### src/rtl/wb_timeout_bridge_pkg.sv
// wb_timeout_bridge_pkg: shared WISHBONE stage types (bridge state, termination bundle)
package wb_timeout_bridge_pkg;
  typedef enum logic {PASS, ERR} bridge_state_e;
  typedef struct packed {
    logic ack;
    logic err;
    logic rty;
  } wb_term_t;
  function automatic logic term_any(input wb_term_t t);
    return t.ack | t.err | t.rty;
  endfunction
endpackage

### src/rtl/wb_sat_counter.sv
// wb_sat_counter: saturating event counter with synchronous clear; clear and increment together yield 1
module wb_sat_counter #(
  parameter int CNT_WIDTH = 16
) (
  input  logic                 clk,
  input  logic                 rst,
  input  logic                 inc,
  input  logic                 clr,
  output logic [CNT_WIDTH-1:0] cnt
);
  always_ff @(posedge clk)
    if (rst) cnt <= '0;
    else cnt <= clr ? CNT_WIDTH'(inc) : (inc && !(&cnt)) ? cnt + CNT_WIDTH'(1) : cnt;
endmodule

### src/rtl/wb_timeout_bridge.sv
// wb_timeout_bridge: zero-latency WB classic pass-through that aborts and errs transfers left unterminated too long
module wb_timeout_bridge
  import wb_timeout_bridge_pkg::*;
#(
  parameter int ADDRESS_WIDTH  = 16,
  parameter int DATA_WIDTH     = 32,
  parameter int TIMEOUT_CYCLES = 256,
  parameter int CNT_WIDTH      = 16
) (
  input  logic                    clk_i,
  input  logic                    rst_i,
  input  logic                    s_cyc_i,
  input  logic                    s_stb_i,
  input  logic                    s_we_i,
  input  logic [ADDRESS_WIDTH-1:0] s_adr_i,
  input  logic [DATA_WIDTH-1:0]   s_dat_i,
  input  logic [DATA_WIDTH/8-1:0] s_sel_i,
  output logic                    s_ack_o,
  output logic                    s_err_o,
  output logic                    s_rty_o,
  output logic [DATA_WIDTH-1:0]   s_dat_o,
  output logic                    m_cyc_o,
  output logic                    m_stb_o,
  output logic                    m_we_o,
  output logic [ADDRESS_WIDTH-1:0] m_adr_o,
  output logic [DATA_WIDTH-1:0]   m_dat_o,
  output logic [DATA_WIDTH/8-1:0] m_sel_o,
  input  logic                    m_ack_i,
  input  logic                    m_err_i,
  input  logic                    m_rty_i,
  input  logic [DATA_WIDTH-1:0]   m_dat_i,
  output logic                    timeout_o,
  output logic [CNT_WIDTH-1:0]    timeout_cnt_o,
  input  logic                    cnt_clr_i
);
  localparam int TW = $clog2(TIMEOUT_CYCLES + 1);
  bridge_state_e state, state_nx;
  logic [TW-1:0] timer, timer_nx;
  wb_term_t m_term;
  logic strobe, term, expire, abort;
  assign m_term = '{ack: m_ack_i, err: m_err_i, rty: m_rty_i};
  assign strobe = s_cyc_i & s_stb_i;
  assign term   = term_any(m_term);
  // a termination on the final waiting cycle wins over the timeout
  assign expire = strobe && !term && timer == TW'(TIMEOUT_CYCLES - 1);
  always_ff @(posedge clk_i)
    if (rst_i) begin
      state <= PASS;
      timer <= '0;
    end else begin
      state <= state_nx;
      timer <= timer_nx;
    end
  always_comb begin
    state_nx = (state == PASS && expire) ? ERR : PASS;
    timer_nx = (state == PASS && strobe && !term && !expire) ? timer + TW'(1) : '0;
  end
  always_comb begin
    abort     = state == ERR;
    m_cyc_o   = s_cyc_i & ~abort;
    m_stb_o   = strobe & ~abort;
    s_ack_o   = strobe & ~abort & m_term.ack;
    s_err_o   = strobe & (abort | m_term.err);
    s_rty_o   = strobe & ~abort & m_term.rty;
    timeout_o = abort;
  end
  assign m_we_o  = s_we_i;
  assign m_adr_o = s_adr_i;
  assign m_dat_o = s_dat_i;
  assign m_sel_o = s_sel_i;
  assign s_dat_o = m_dat_i;
  wb_sat_counter #(.CNT_WIDTH(CNT_WIDTH)) u_cnt (
    .clk(clk_i),
    .rst(rst_i),
    .inc(timeout_o),
    .clr(cnt_clr_i),
    .cnt(timeout_cnt_o)
  );
endmodule

### config.mk
export PLATFORM = ihp-sg13g2
export DESIGN_NAME = wb_timeout_bridge
export DESIGN_NICKNAME = d
export VERILOG_FILES = /design/src/rtl/wb_timeout_bridge_pkg.sv /design/src/rtl/wb_sat_counter.sv /design/src/rtl/wb_timeout_bridge.sv
export SDC_FILE = /design/constraint.sdc
export NUM_CORES = 1
export LEC_CHECK = 0
export ABC_AREA = 1
export BUFFER_PORTS_ARGS = -buffer_cell sg13g2_buf_2
export CORE_ASPECT_RATIO = 0.7
export CORE_MARGIN = 20
export CORE_UTILIZATION = 34
export CTS_BUF_LIST = sg13g2_buf_8 sg13g2_buf_16
export CTS_CLUSTER_DIAMETER = 150
export DETAILED_ROUTE_END_ITERATION = 10
export PLACE_DENSITY = 0.78
export SKIP_CTS_REPAIR_TIMING = 1
export SLEW_MARGIN = 10
export SYNTH_ARGS = -nofsm -noshare
export SYNTH_HDL_FRONTEND = slang
export SYNTH_SLANG_ARGS = --single-unit
### constraint.sdc
create_clock -name clk_i -period 1.22 [get_ports clk_i]
set_input_delay 0.061 -clock clk_i [delete_from_list [all_inputs] [get_ports clk_i]]
set_output_delay 0.061 -clock clk_i [all_outputs]
set_load 0.02 [all_outputs]
* Yosys cells after proc, flatten, opt, wreduce, memory -nomap -nowiden
Cells that the tools add are included.
** Operators by class
- $add $sub $neg :: 2
- $mul :: 0
- Divide/modulo/power cells :: 0
- Order comparisons :: 0
- Equal/unequal tests :: 1
- Shift-type cells :: 0
- Mux-type cells :: 3
- Bitwise logic cells :: 11
- Reductions and logical operators :: 14
** Operator list (number)
- adder 16 x 1 -> 16 bit, second input constant :: 1
- AND reduction 16 bit :: 1
- adder 9 x 1 -> 9 bit, second input constant :: 1
- == test 9 x 8 -> 1 bit, second input constant :: 1
- logical AND 1 bit :: 7
- AND 1 bit :: 6
- OR reduction 2 bit :: 2
- zero test 1 bit :: 3
- 2-to-1 mux 1 bit :: 3
- bitwise OR 1 bit :: 3
- inverter 1 bit :: 2
- nonzero test 2 bit :: 1
** Word-level totals
- Register bits :: 26
- Bits in latches :: 0
- RAM bits :: 0
- Memory bits (read-only) :: 0
- Bits of input ports :: 93
- Memories kept :: 0

* Longest topological paths before layout
Gate-level depths: netlist of the first run.
- Depth after elaboration :: 9
- Depth in mapped cells :: 13
- Gate-level depth less buffers :: 13

* Modules after synthesis
From an unflattened synthesis of the first run, not the netlist that was laid out.
** Unflattened totals
- Cell total of the unflattened synthesis :: 258
- Area total of the unflattened synthesis :: 3347.6 sq um
** Modules (own cells, without submodules)
- wb_sat_counter :: times used 1, cells each 124, area each 1863.4 sq um, seq. area each 783.8 sq um
- wb_timeout_bridge :: times used 1, cells each 134, area each 1484.2 sq um, seq. area each 489.9 sq um

* Worst setup path before layout of the first run
No wires, ideal clock.
- Path type :: register -> register
- Start point :: register u_cnt.cnt[0]
- End point :: register u_cnt.cnt[0]
- Setup time :: 121 ps
- Arrival :: 1187 ps
- Data required time :: 1099 ps
- Setup slack :: -88 ps
- Cell stages (with the launch flop) :: 10
- Buffers on the path :: 1
- Clock period less this slack :: 1308 ps
- Path through :: dfrbpq_1 -> nand2_2 -> nor2b_2 -> nand4_1 -> nor3_2 -> nand3_1 -> buf_4 -> nand3_1 -> nand2_1 -> a21oi_2
** On the way
- Word-level cells in the longest chain between the ends :: 4
- Elaborated cells on any way between the ends :: 7
** RTL lines
- from (decl) :: RTL line wb_sat_counter.sv:9 : output logic [CNT_WIDTH-1:0] cnt
- from (signal assigned) :: RTL line wb_sat_counter.sv:13 : else cnt <= clr ? CNT_WIDTH'(inc) : (inc && !(&cnt)) ? cnt + CNT_WIDTH'(1) : cnt;
- branches (longest 4 deep; another with adder 16 x 1 -> 16 bit)
Parallel ways; which one is timed is not known. The select of a mux whose other input is x is not followed.
A chain may end at the register's enable or synchronous reset.

* Worst setup path in the final report of the first run
- Start point :: register u_cnt.cnt[1]
- End point :: register u_cnt.cnt[1]
** On the way
- Word-level cells in the longest chain between the ends :: 3
- Elaborated cells on any way between the ends :: 4
** RTL lines
- branches (longest 3 deep; another with adder 16 x 1 -> 16 bit)
Parallel ways; which one is timed is not known.

==> summary.txt, run 1 <==
Routing
  – Vias after detailed routing: around 1.3k
  – Wire length per cell after detailed routing: approximately 21 um
  – Vias per Instance: 5.280
  – Final wirelength: 5.436 mm
  – Post-detailed-route DRC marker count: 0
  – DRT iter0 DRCs: 109
  – 1st-pass router iterations: 4
  – Final antenna-violating net count: 0

Floorplanning
  – Top-level I/O count: 200
  – Starting density of the core: 0.3583
  – Count of standard-cell rows: 20
  – Die Span X: 153.5 um
  – Total core area: ~0.0086 mm^2
  – Number of tap cells added at floorplan: 0
  – Die H: approximately 120 um
  – DIE AREA: between 0.015 and 0.02 mm^2

Job
  – Max Cap Viol: 0

Timing
  – Clock skew after layout: about 0.0033 ns
  – Fin. max-slew vios: 0
  – Final worst-path cycle share: 0.9718
  – Worst Max-Slew Pin Slew: 0.1782 ns
  – Setup repair after global routing missed its margin: true
  – Hold Vio Cnt, Final: 0
  – Fmax: 0.8435 GHz
  – Shortest clock period the worst path allows after layout: ~1.2 ns
  – Number of max-fanout violations in the final report: 0
  – Setup Total Neg Slack: 0 ns
  – Tightest slew margin relative to the limit: 0.9289
  – # setup viols final: 0

Critical path
  – Worst endpoint required time: 1.25 ns
  – Data arrival time of the worst path: 1.21 ns
  – Delay contributed by the slowest stage of the critical path: 0.19 ns
  – Largest fanout on the critical path: 5
  – Crit path cell chain: nand2_2 -> nor2b_2 -> nand4_1 -> nor3_2 -> nand3_1 -> nand2_2 -> buf_2 -> o21ai_1 -> a21oi_2
  – Worst path slowest cell: dfrbpq_2
  – Cell mode on critical path: nand2_2
  – Startpoint-to-endpoint class of the critical path: flop to flop
  – Kind of start point of the critical path: flop
  – Critical path endpoint category: flop

Global route
  – Total global-route track usage: 0.04003
  – Pin count of the biggest net entering global routing: 9
  – Remaining global-route overflow: 0
  – Number of antenna violations at the first check in global routing: 0
  – Wire length of the first global-routing pass: slightly above 8 mm
  – Vias in the first global route: 1,426

Clocking
  – Clock latency reported for the late side of the worst-skew pair: 0.15 ns
  – Root Driver: buf_8
  – Clock buffer count from CTS: 5
  – Clock transition at the registers of the reported paths: about 0.03 ns
  – H-tree levels: 2
  – Clock tree from TritonCTS: built
  – Clock Path Buffers: 2
  – Sinks on the clock net: 26

Final layout
  – Growth of design area from synthesis to finish: 8.043%
  – Inserted Diodes: 0
  – Proportion of layout cells with a drive suffix above 1: 0.2717
  – Layout Nets: 346

Synth
  – Most numerous cell in the Yosys netlist: buf_1
  – Synthesized netlist cell count: 250
  – Synth warn: 1
  – Synth area leaders: dfrbpq_1, buf_1, nand2_1
  – Post-synthesis cell type count: 23
  – Mean Syn Cell Area: 12.27 um^2
  – Most numerous cell types in the synthesized netlist: buf_1, dfrbpq_1, nand2_1
  – Post-Syn Area: 0.003068 mm^2
  – Sequential share of the synthesized area: 0.4151
  – Dominant register cell in the synthesized netlist: dfrbpq_1
  – Leading area contributor after synthesis: dfrbpq_1
  – Register bit total from synthesis: 26
  – Share of the synthesized area in the top cell type: 0.4151

Power and ir drop
  – Peak supply drop: 3.266 mV
  – Cell leakage power: 338.8 nW
  – Pwr Density: roughly 520 mW/mm^2
  – Final Power: 1.730 mW

Place
  – Port bufs: 29
  – RePlAce Congestion: 0.4954
  – Placed wire-length estimate: 4.331 mm

Run status
  – Run status: completed

Min path
  – Tightest Hold Check Type: input port to flop
==> per-layer routing <==
| metal | vias to the layer above | wire length, um | global-route usage |
|---|---|---|---|
| Metal5 | - | 0 | 0 |
| Metal4 | 0 | 86 | 0.001794 |
| Metal3 | 26 | 2647 | 0.07563 |
| Metal2 | 620 | 2702 | 0.08357 |
| Metal1 | 695 | - | - |
==> path summary, 6_finish.rpt <==
| kind | from | to | slack, ns | cells past startpoint |
|---|---|---|---|---|
| worst max-delay path | u_cnt.cnt[1] | u_cnt.cnt[1] | 0.03 | 9 |
| worst min-delay path | rst_i | u_cnt.cnt[0] | 0.06 | 2 |
| worst max register to register | u_cnt.cnt[1] | u_cnt.cnt[1] | 0.03 | 9 |
| worst min register to register | timer[0] | timer[0] | 0.27 | 1 |
==> layout make-up <==
cell class	count	area (um^2)
clock buffer	5	117.9
clock inverter	3	16.33
fill	558	5249
inverter	23	127.0
multi-input combinational	112	1058
sequential	26	1281
tie	26	188.7
timing repair buffer	59	526.2
==> cell usage in the layout, fill, tap and decap left out, types with 2 or more instances in the layout <==
| cell type | synthesis | layout |
|---|---|---|
| nor2b_1 | 8 | 5 |
| nand3_1 | 9 | 9 |
| xor2_1 | 2 | 2 |
| a21oi_1 | 9 | 7 |
| o21ai_1 | 6 | 6 |
| dfrbpq_1 | 26 | 22 |
| inv_1 | 23 | 25 |
| buf_1 | 86 | 24 |
| nand2_2 | 2 | 12 |
| xnor2_1 | 3 | 3 |
| nor3_1 | 8 | 8 |
| buf_8 | 1 | 7 |
| nand2b_1 | 2 | 2 |
| nand4_1 | 4 | 4 |
| nor2_1 | 25 | 25 |
| tiehi | 1 | 26 |
| dfrbpq_2 | 0 | 4 |
| nand2_1 | 26 | 16 |
| buf_2 | 0 | 32 |
| a21oi_2 | 4 | 6 |
| nor2b_2 | 1 | 4 |
==> cell families (layout without fill, tap and decap cells) <==
kind of cell              after synthesis  in the layout  synth area share
DFF                                    26             26            0.4151
and+or+nand+nor                        88             88            0.2389
other                                   1             26          0.002365
buffers and inverters                 111             90            0.2567
AOI/OAI and AO/OA                      19             19           0.06328
xor gates and xnor gates                5              5           0.02365
==> registers in the layout, indices dropped and copies added (netlist names) <==
signal	count
timer	9
u_cnt.cnt	16
timeout_o	1
==> worst max-delay path: cells and delay by family (launching register included) <==
kind	cells	cell delay, ns
AO/OA/AOI/OAI	2	0.14
buffers and inverters	1	0.11
flip-flops	1	0.19
AND/OR/NAND/NOR	6	0.62
==> report_power, final <==
group,internal (mW),switching [mW]
logic,0.0159,0.0308
clock network,0.310,0.218
registers,1.15,0.000130
total,1.48,0.249
==> through the flow <==
step | area (um^2) | std cells | utilization | hold WS [ns] | setup WS (ns)
after floorplan | 3255 | 275 | - | 0.1108 | -0.07589
after global placement | 3023 | 239 | 0.3530 | 0.1221 | 0.03110
after detailed placement | 3023 | 239 | 0.3530 | 0.1221 | -0.03662
after CTS | 3157 | 247 | 0.3686 | 0.05292 | -0.04561
after global routing | 3315 | 254 | 0.3871 | 0.05704 | -0.07801
final | 3315 | 254 | 0.3871 | 0.05735 | 0.03444
No activity file was read; power rests on OpenSTA's default activity.
==> run 2, diff against run 1 <==
CORE_UTILIZATION = 38   (was 34)
PLACE_DENSITY = 0.82   (was 0.78)
SLEW_MARGIN = 20   (was 10)
clock period = 1.24 ns   (was 1.22 ns; I/O delays follow)
==> run 2 against run 1 <==
Against the previous run: combinational power is 3% lower; critical path depth grew 1; power shrank 2.2%; design area is 0.82% lower; the run now ends with setup timing unresolved; largest cell class unchanged; utilization is 4.1 points higher; clock skew about the same.
==> summary.txt, run 2 (same netlist as run 1, synthesis figures left out) <==
Run status
  – Run status: finished with violations
  – Violations in the final reports: setup timing

Final layout
  – Max FFs per register: 16 (unchanged)
  – Top register by number of flip-flops: u_cnt.cnt
  – Commonest cells after routing, fill and taps aside: buf_2, tiehi, inv_1, nor2_1, dfrbpq_1
  – Proportion of layout cells with a drive suffix above 1: 0.2789 (+0.007231)
  – Most common cell after layout, fill and taps aside: buf_2
  – Layout fillers: 482 (-14%)
  – Layout Nets: 343 (-0.87%)
  – Growth of design area from synthesis to finish: 7.155%
  – Inserted Diodes: 0 (unchanged)

Place
  – Port bufs: 29 (unchanged)
  – Placed wire-length estimate: 4.234 mm (-2.3%)
  – RePlAce Congestion: 0.5011 (+1.2%)
  – Worst-case setup slack after placement: -0.09482 ns (-0.05820 ns)

Global route
  – Wire length of the first global-routing pass: 7.898 mm (-3.4%)
  – Vias in the first global route: 1,323 (-7.2%)
  – Pin count of the biggest net entering global routing: 9 (unchanged)
  – Number of antenna violations at the first check in global routing: 0 (unchanged)
  – Total global-route track usage: 0.04250 (+0.002472)
  – Remaining global-route overflow: 0 (unchanged)

Timing
  – Tightest slew margin relative to the limit: 0.9256 (-0.003363)
  – Clock skew after layout: 0.003101 ns (-0.0002286 ns)
  – Worst Max-Slew Pin Slew: 0.1866 ns (+0.008431 ns)
  – Worst hold-check slack: 0.05525 ns (-0.002101 ns)
  – Fmax: 0.7813 GHz (-7.4%)
  – Hold Vio Cnt, Final: 0 (unchanged)
  – Post-route worst setup slack: -0.03989 ns (-0.07433 ns)
  – Final worst-path cycle share: 1.032 (+0.06040)
  – Number of max-fanout violations in the final report: 0 (unchanged)
  – # setup viols final: 8 (+8)
  – Fin. max-slew vios: 0 (unchanged)
  – Shortest clock period the worst path allows after layout: 1.280 ns (+0.09433 ns)
  – Setup repair after global routing missed its margin: true

Critical path
  – Critical Path Start: u_cnt.cnt[1]
  – Data arrival time of the worst path: 1.30 ns (+0.09 ns)
  – Worst endpoint required time: 1.26 ns (about the same)
  – Worst reg2reg setup slack: -0.04 ns (-0.07 ns)
  – Worst reg2reg path endpoint: u_cnt.cnt[3]
  – Critical path endpoint category: flop
  – Startpoint of the most critical register-to-register path: u_cnt.cnt[1]
  – Startpoint-to-endpoint class of the critical path: flop to flop
  – Depth of the worst register-to-register path: 10 (+1)
  – Worst Setup EP: u_cnt.cnt[3]
  – Kind of start point of the critical path: flop
  – Largest fanout on the critical path: 6 (+1)

Floorplanning
  – Number of tap cells added at floorplan: 0 (unchanged)
  – DIE AREA: 0.01698 mm^2 (-7.5%)
  – Die Span X: 147.4 um (-4.0%)
  – Total core area: 0.007688 mm^2 (-10%)
  – Top-level I/O count: 200 (unchanged)
  – Die H: 115.2 um (-3.6%)
  – Count of standard-cell rows: 19 (-5.0%)
  – Starting density of the core: 0.3991 (+0.04084)

Clocking
  – Clock Path Buffers: 2 (unchanged)
  – Clock tree from TritonCTS: built
  – Clock latency reported for the late side of the worst-skew pair: 0.14 ns (about the same)
  – Sinks on the clock net: 26 (unchanged)
  – Root Driver: buf_8
  – Clock transition at the registers of the reported paths: 0.03 ns (about the same)
  – H-tree levels: 2 (unchanged)
  – Clock buffer count from CTS: 5 (unchanged)

Routing
  – Final antenna-violating net count: 0 (unchanged)
  – Wire length per cell after detailed routing: 21.24 um (-0.76%)
  – Post-detailed-route DRC marker count: 0 (unchanged)
  – Final wirelength: 5.331 mm (-1.9%)
  – Vias after detailed routing: 1,311 (-2.2%)
  – Vias per Instance: 5.223 (-1.1%)
  – DRT iter0 DRCs: 75 (-31%)
  – 1st-pass router iterations: 4 (unchanged)

Power and ir drop
  – Pwr Density: 514.3 mW/mm^2 (-1.4%)
  – Peak supply drop: 5.730 mV (+75%)
  – Final Power: 1.691 mW (-2.2%)
  – Cell leakage power: 288.5 nW (-15%)

Min path
  – Tightest Hold Check Type: input port to flop
  – Worst Hold Depth: 2 (unchanged)

Job
  – Max Cap Viol: 0 (unchanged)
-- run 2: routing by layer --
layer	GRT usage	wire length, um	up-vias
Metal1	-	-	688
Metal2	0.09509	2830	598
Metal3	0.07600	2422	25
Metal4	0.001734	77	0
Metal5	0	0	-
-- run 2: power by group --
| group | internal [mW] | total (mW) | switching (mW) |
|---|---|---|---|
| sequential | 1.14 | 1.14 | 0.000123 |
| clock | 0.305 | 0.510 | 0.204 |
| combinational | 0.0156 | 0.0454 | 0.0297 |
| total | 1.46 | 1.69 | 0.234 |
-- run 2: how the worst min path moves through the flow --
stage	start	end	slack (ns)
after floorplan	rst_i	u_cnt.cnt[0]	0.11
after global placement	s_adr_i[0]	m_adr_o[0]	0.12
after detailed placement	s_adr_i[0]	m_adr_o[0]	0.12
after CTS	rst_i	u_cnt.cnt[0]	0.05
after global routing	rst_i	u_cnt.cnt[0]	0.05
final	rst_i	u_cnt.cnt[0]	0.06
-- run 2: final cells by class --
type / instances / area, um^2 / area share
multi-input cells: 112 / 1054 / 0.3206
flip-flops and latches: 26 / 1281 / 0.3896
inverters: 23 / 127.0 / 0.03863
clock inverters: 3 / 16.33 / 0.004967
repair buffers: 56 / 502.6 / 0.1529
clock buffers: 5 / 117.9 / 0.03587
tie cells: 26 / 188.7 / 0.05740
-- run 2: metrics by stage --
stage          instances  area (um^2)  utilization  setup TNS (ns)
2_1_floorplan        275         3255            -         -0.4819
3_3_place_gp         236         3010       0.3916               0
3_5_place_dp         236         3010       0.3916         -0.5985
4_1_cts              244         3144       0.4090         -0.8381
5_1_grt              251         3288       0.4277          -1.558
6_report             251         3288       0.4277         -0.2124
-- run 2: critical path: stages, from the launching register on --
cell and delay [ns]:
dfrbpq_2 0.19, nand2_2 0.06, nor2b_2 0.06, nand4_1 0.12, buf_2 0.12, nor3_2 0.09, nand3_1 0.15, buf_2 0.15
buf_2 0.09, nand3_1 0.04, a21oi_1 0.07
==> run 3, diff against run 2 <==
MAX_ROUTING_LAYER = Metal4   (was unset)
==> run 3 against run 2 <==
Against the previous run: the run still ends with setup timing unresolved; final cell count unchanged; combinational power about the same; worst setup slack better by 0.015 ns; power barely moved; register-to-register slack improved by 0.02 ns; sequential share of layout area stayed put; maximum frequency rose by 1.2%; hold slack barely moved; sequential power about the same; routed wire length is 0.49% higher; sequential cell count is the same; critical endpoint unchanged; largest power group unchanged.
==> summary.txt, run 3 (same netlist as run 1, synthesis figures left out) <==
Run status
  – Run status: finished with violations
  – Violations in the final reports: setup timing

Routing
  – Post-detailed-route DRC marker count: 0 (unchanged)
  – Amount of wire on Metal3 after detailed routing: 2.438 mm (+0.66%)
  – DRT iter0 DRCs: 71 (-5.3%)
  – Wire length per cell after detailed routing: 21.34 um (+0.49%)
  – 1st-pass router iterations: 4 (unchanged)
  – Final antenna-violating net count: 0 (unchanged)
  – Final wirelength: 5.357 mm (+0.49%)
  – Detailed-routing wirelength on Metal2: 2.825 mm (-0.18%)
  – Vias per Instance: 5.227 (about the same)
  – Top Metal Used: Metal4
  – Vias after detailed routing: 1,312 (+0.076%)
  – Detailed-routed wire length on Metal4: 92 um (+19%)

Final layout
  – Most common cell after layout, fill and taps aside: buf_2
  – Max FFs per register: 16 (unchanged)
  – Proportion of layout cells with a drive suffix above 1: 0.2789 (unchanged)
  – Top register by number of flip-flops: u_cnt.cnt
  – Commonest cells after routing, fill and taps aside: buf_2, tiehi, inv_1, nor2_1, dfrbpq_1
  – Growth of design area from synthesis to finish: 7.155% (unchanged)
  – Inserted Diodes: 0 (unchanged)
  – Fin area: 0.003288 mm^2 (unchanged)
  – Number of standard cells in the layout, taps in and fillers out: 251 (unchanged)
  – Layout Nets: 343 (unchanged)

Place
  – Placed instance area: 0.003010 mm^2 (unchanged)
  – Placed wire-length estimate: 4.234 mm (unchanged)
  – Worst-case setup slack after placement: -0.09482 ns (unchanged)
  – # placed instances: 236 (unchanged)
  – RePlAce Congestion: 0.6194 (+24%)
  – Port bufs: 29 (unchanged)

Critical path
  – Critical path endpoint category: flop
  – Worst path slowest cell: dfrbpq_2
  – Cell mode on critical path: buf_2
  – Delay contributed by the slowest stage of the critical path: 0.19 ns (about the same)
  – Largest fanout on the critical path: 6 (unchanged)
  – Worst endpoint required time: 1.26 ns (about the same)
  – Kind of start point of the critical path: flop
  – Startpoint-to-endpoint class of the critical path: flop to flop
  – Data arrival time of the worst path: 1.28 ns (-0.02 ns)
  – CP top delay family: simple AND/OR/NAND/NOR gates
  – Crit path cell chain: nand2_2 -> nor2b_2 -> nand4_1 -> buf_2 -> nor3_2 -> nand3_1 -> buf_2 -> buf_2 -> nand3_1 -> a21oi_1
  – Worst path bufs/invs: 3 (unchanged)

Floorplanning
  – Number of tap cells added at floorplan: 0 (unchanged)
  – Top-level I/O count: 200 (unchanged)
  – DIE AREA: 0.01698 mm^2 (unchanged)
  – Starting density of the core: 0.3991 (unchanged)
  – Total core area: 0.007688 mm^2 (unchanged)
  – Die H: 115.2 um (unchanged)
  – Count of standard-cell rows: 19 (unchanged)
  – Die Span X: 147.4 um (unchanged)

Global route
  – Pin count of the biggest net entering global routing: 9 (unchanged)
  – Number of antenna violations at the first check in global routing: 0 (unchanged)
  – Remaining global-route overflow: 0 (unchanged)
  – Wire length of the first global-routing pass: 7.927 mm (+0.37%)
  – Vias in the first global route: 1,325 (+0.15%)
  – Total global-route track usage: 0.05977 (+0.01727)

Timing
  – Setup repair after global routing missed its margin: true
  – Fin. max-slew vios: 0 (unchanged)
  – Fmax: 0.7909 GHz (+1.2%)
  – Number of max-fanout violations in the final report: 0 (unchanged)
  – Setup Total Neg Slack: -0.09977 ns (+0.1126 ns)
  – # setup viols final: 8 (unchanged)
  – Shortest clock period the worst path allows after layout: 1.264 ns (-0.01549 ns)
  – Worst Max-Slew Pin Slew: 0.1808 ns (-0.005807 ns)
  – Tightest slew margin relative to the limit: 0.9279 (+0.002316)
  – Post-route worst setup slack: -0.02440 ns (+0.01549 ns)
  – Clock skew after layout: 0.003343 ns (+0.0002426 ns)
  – Hold Vio Cnt, Final: 0 (unchanged)
  – Final worst-path cycle share: 1.020 (-0.01249)

Clocking
  – Root Driver: buf_8
  – Clock buffer count from CTS: 5 (unchanged)
  – Sinks on the clock net: 26 (unchanged)
  – Clock transition at the registers of the reported paths: 0.03 ns (about the same)
  – Clock latency reported for the late side of the worst-skew pair: 0.15 ns (about the same)
  – Clock Path Buffers: 2 (unchanged)
  – H-tree levels: 2 (unchanged)
  – Clock tree from TritonCTS: built

Power and ir drop
  – Final Power: 1.692 mW (about the same)
  – Pwr Density: 514.6 mW/mm^2 (about the same)
  – Peak supply drop: 5.732 mV (about the same)
  – Cell leakage power: 288.5 nW (unchanged)

Job
  – Max Cap Viol: 0 (unchanged)

Min path
  – Tightest Hold Check Type: input port to flop
==> run 3: worst reg2reg max path, stage delays in order (launching register included) <==
cell      delay (ns)
dfrbpq_2        0.19
nand2_2         0.06
nor2b_2         0.06
nand4_1         0.12
buf_2           0.12
nor3_2          0.09
nand3_1         0.14
buf_2           0.14
buf_2           0.09
nand3_1         0.04
a21oi_1         0.07
==> run 3: cell type report <==
type,instances,area [um^2]
Fill cell,482,4400
Clock inverter,3,16.33
Multi-Input combinational cell,112,1054
Tie cell,26,188.7
Inverter,23,127.0
Clock buffer,5,117.9
Timing Repair Buffer,56,502.6
Sequential cell,26,1281
==> run 3: final timing paths <==
check	depth (start not counted)	slack (ns)	start	to
setup / recovery	10	-0.02	u_cnt.cnt[1]	u_cnt.cnt[3]
hold / removal	2	0.06	rst_i	u_cnt.cnt[0]
setup reg to reg	10	-0.02	u_cnt.cnt[1]	u_cnt.cnt[3]
hold reg to reg	1	0.27	timer[0]	timer[0]
==> run 3: power by group <==
part | total, mW | switching (mW) | internal [mW]
Clock | 0.511 | 0.205 | 0.305
Sequential | 1.14 | 0.000127 | 1.14
Combinational | 0.0452 | 0.0295 | 0.0156
==> run 3: metrics by stage <==
stage | hold WS [ns] | util
finish | 0.05510 | 0.4277
global route | 0.04689 | 0.4277
CTS | 0.04857 | 0.4090
detailed placement | 0.1241 | 0.3916
global placement | 0.1241 | 0.3916
floorplan | 0.1118 | -
==> run 3: routing by layer <==
metal,GRT usage,vias up
Metal1,-,691
Metal2,0.09509,594
Metal3,0.07600,27
Metal4,0.001734,0
Metal5,-,-
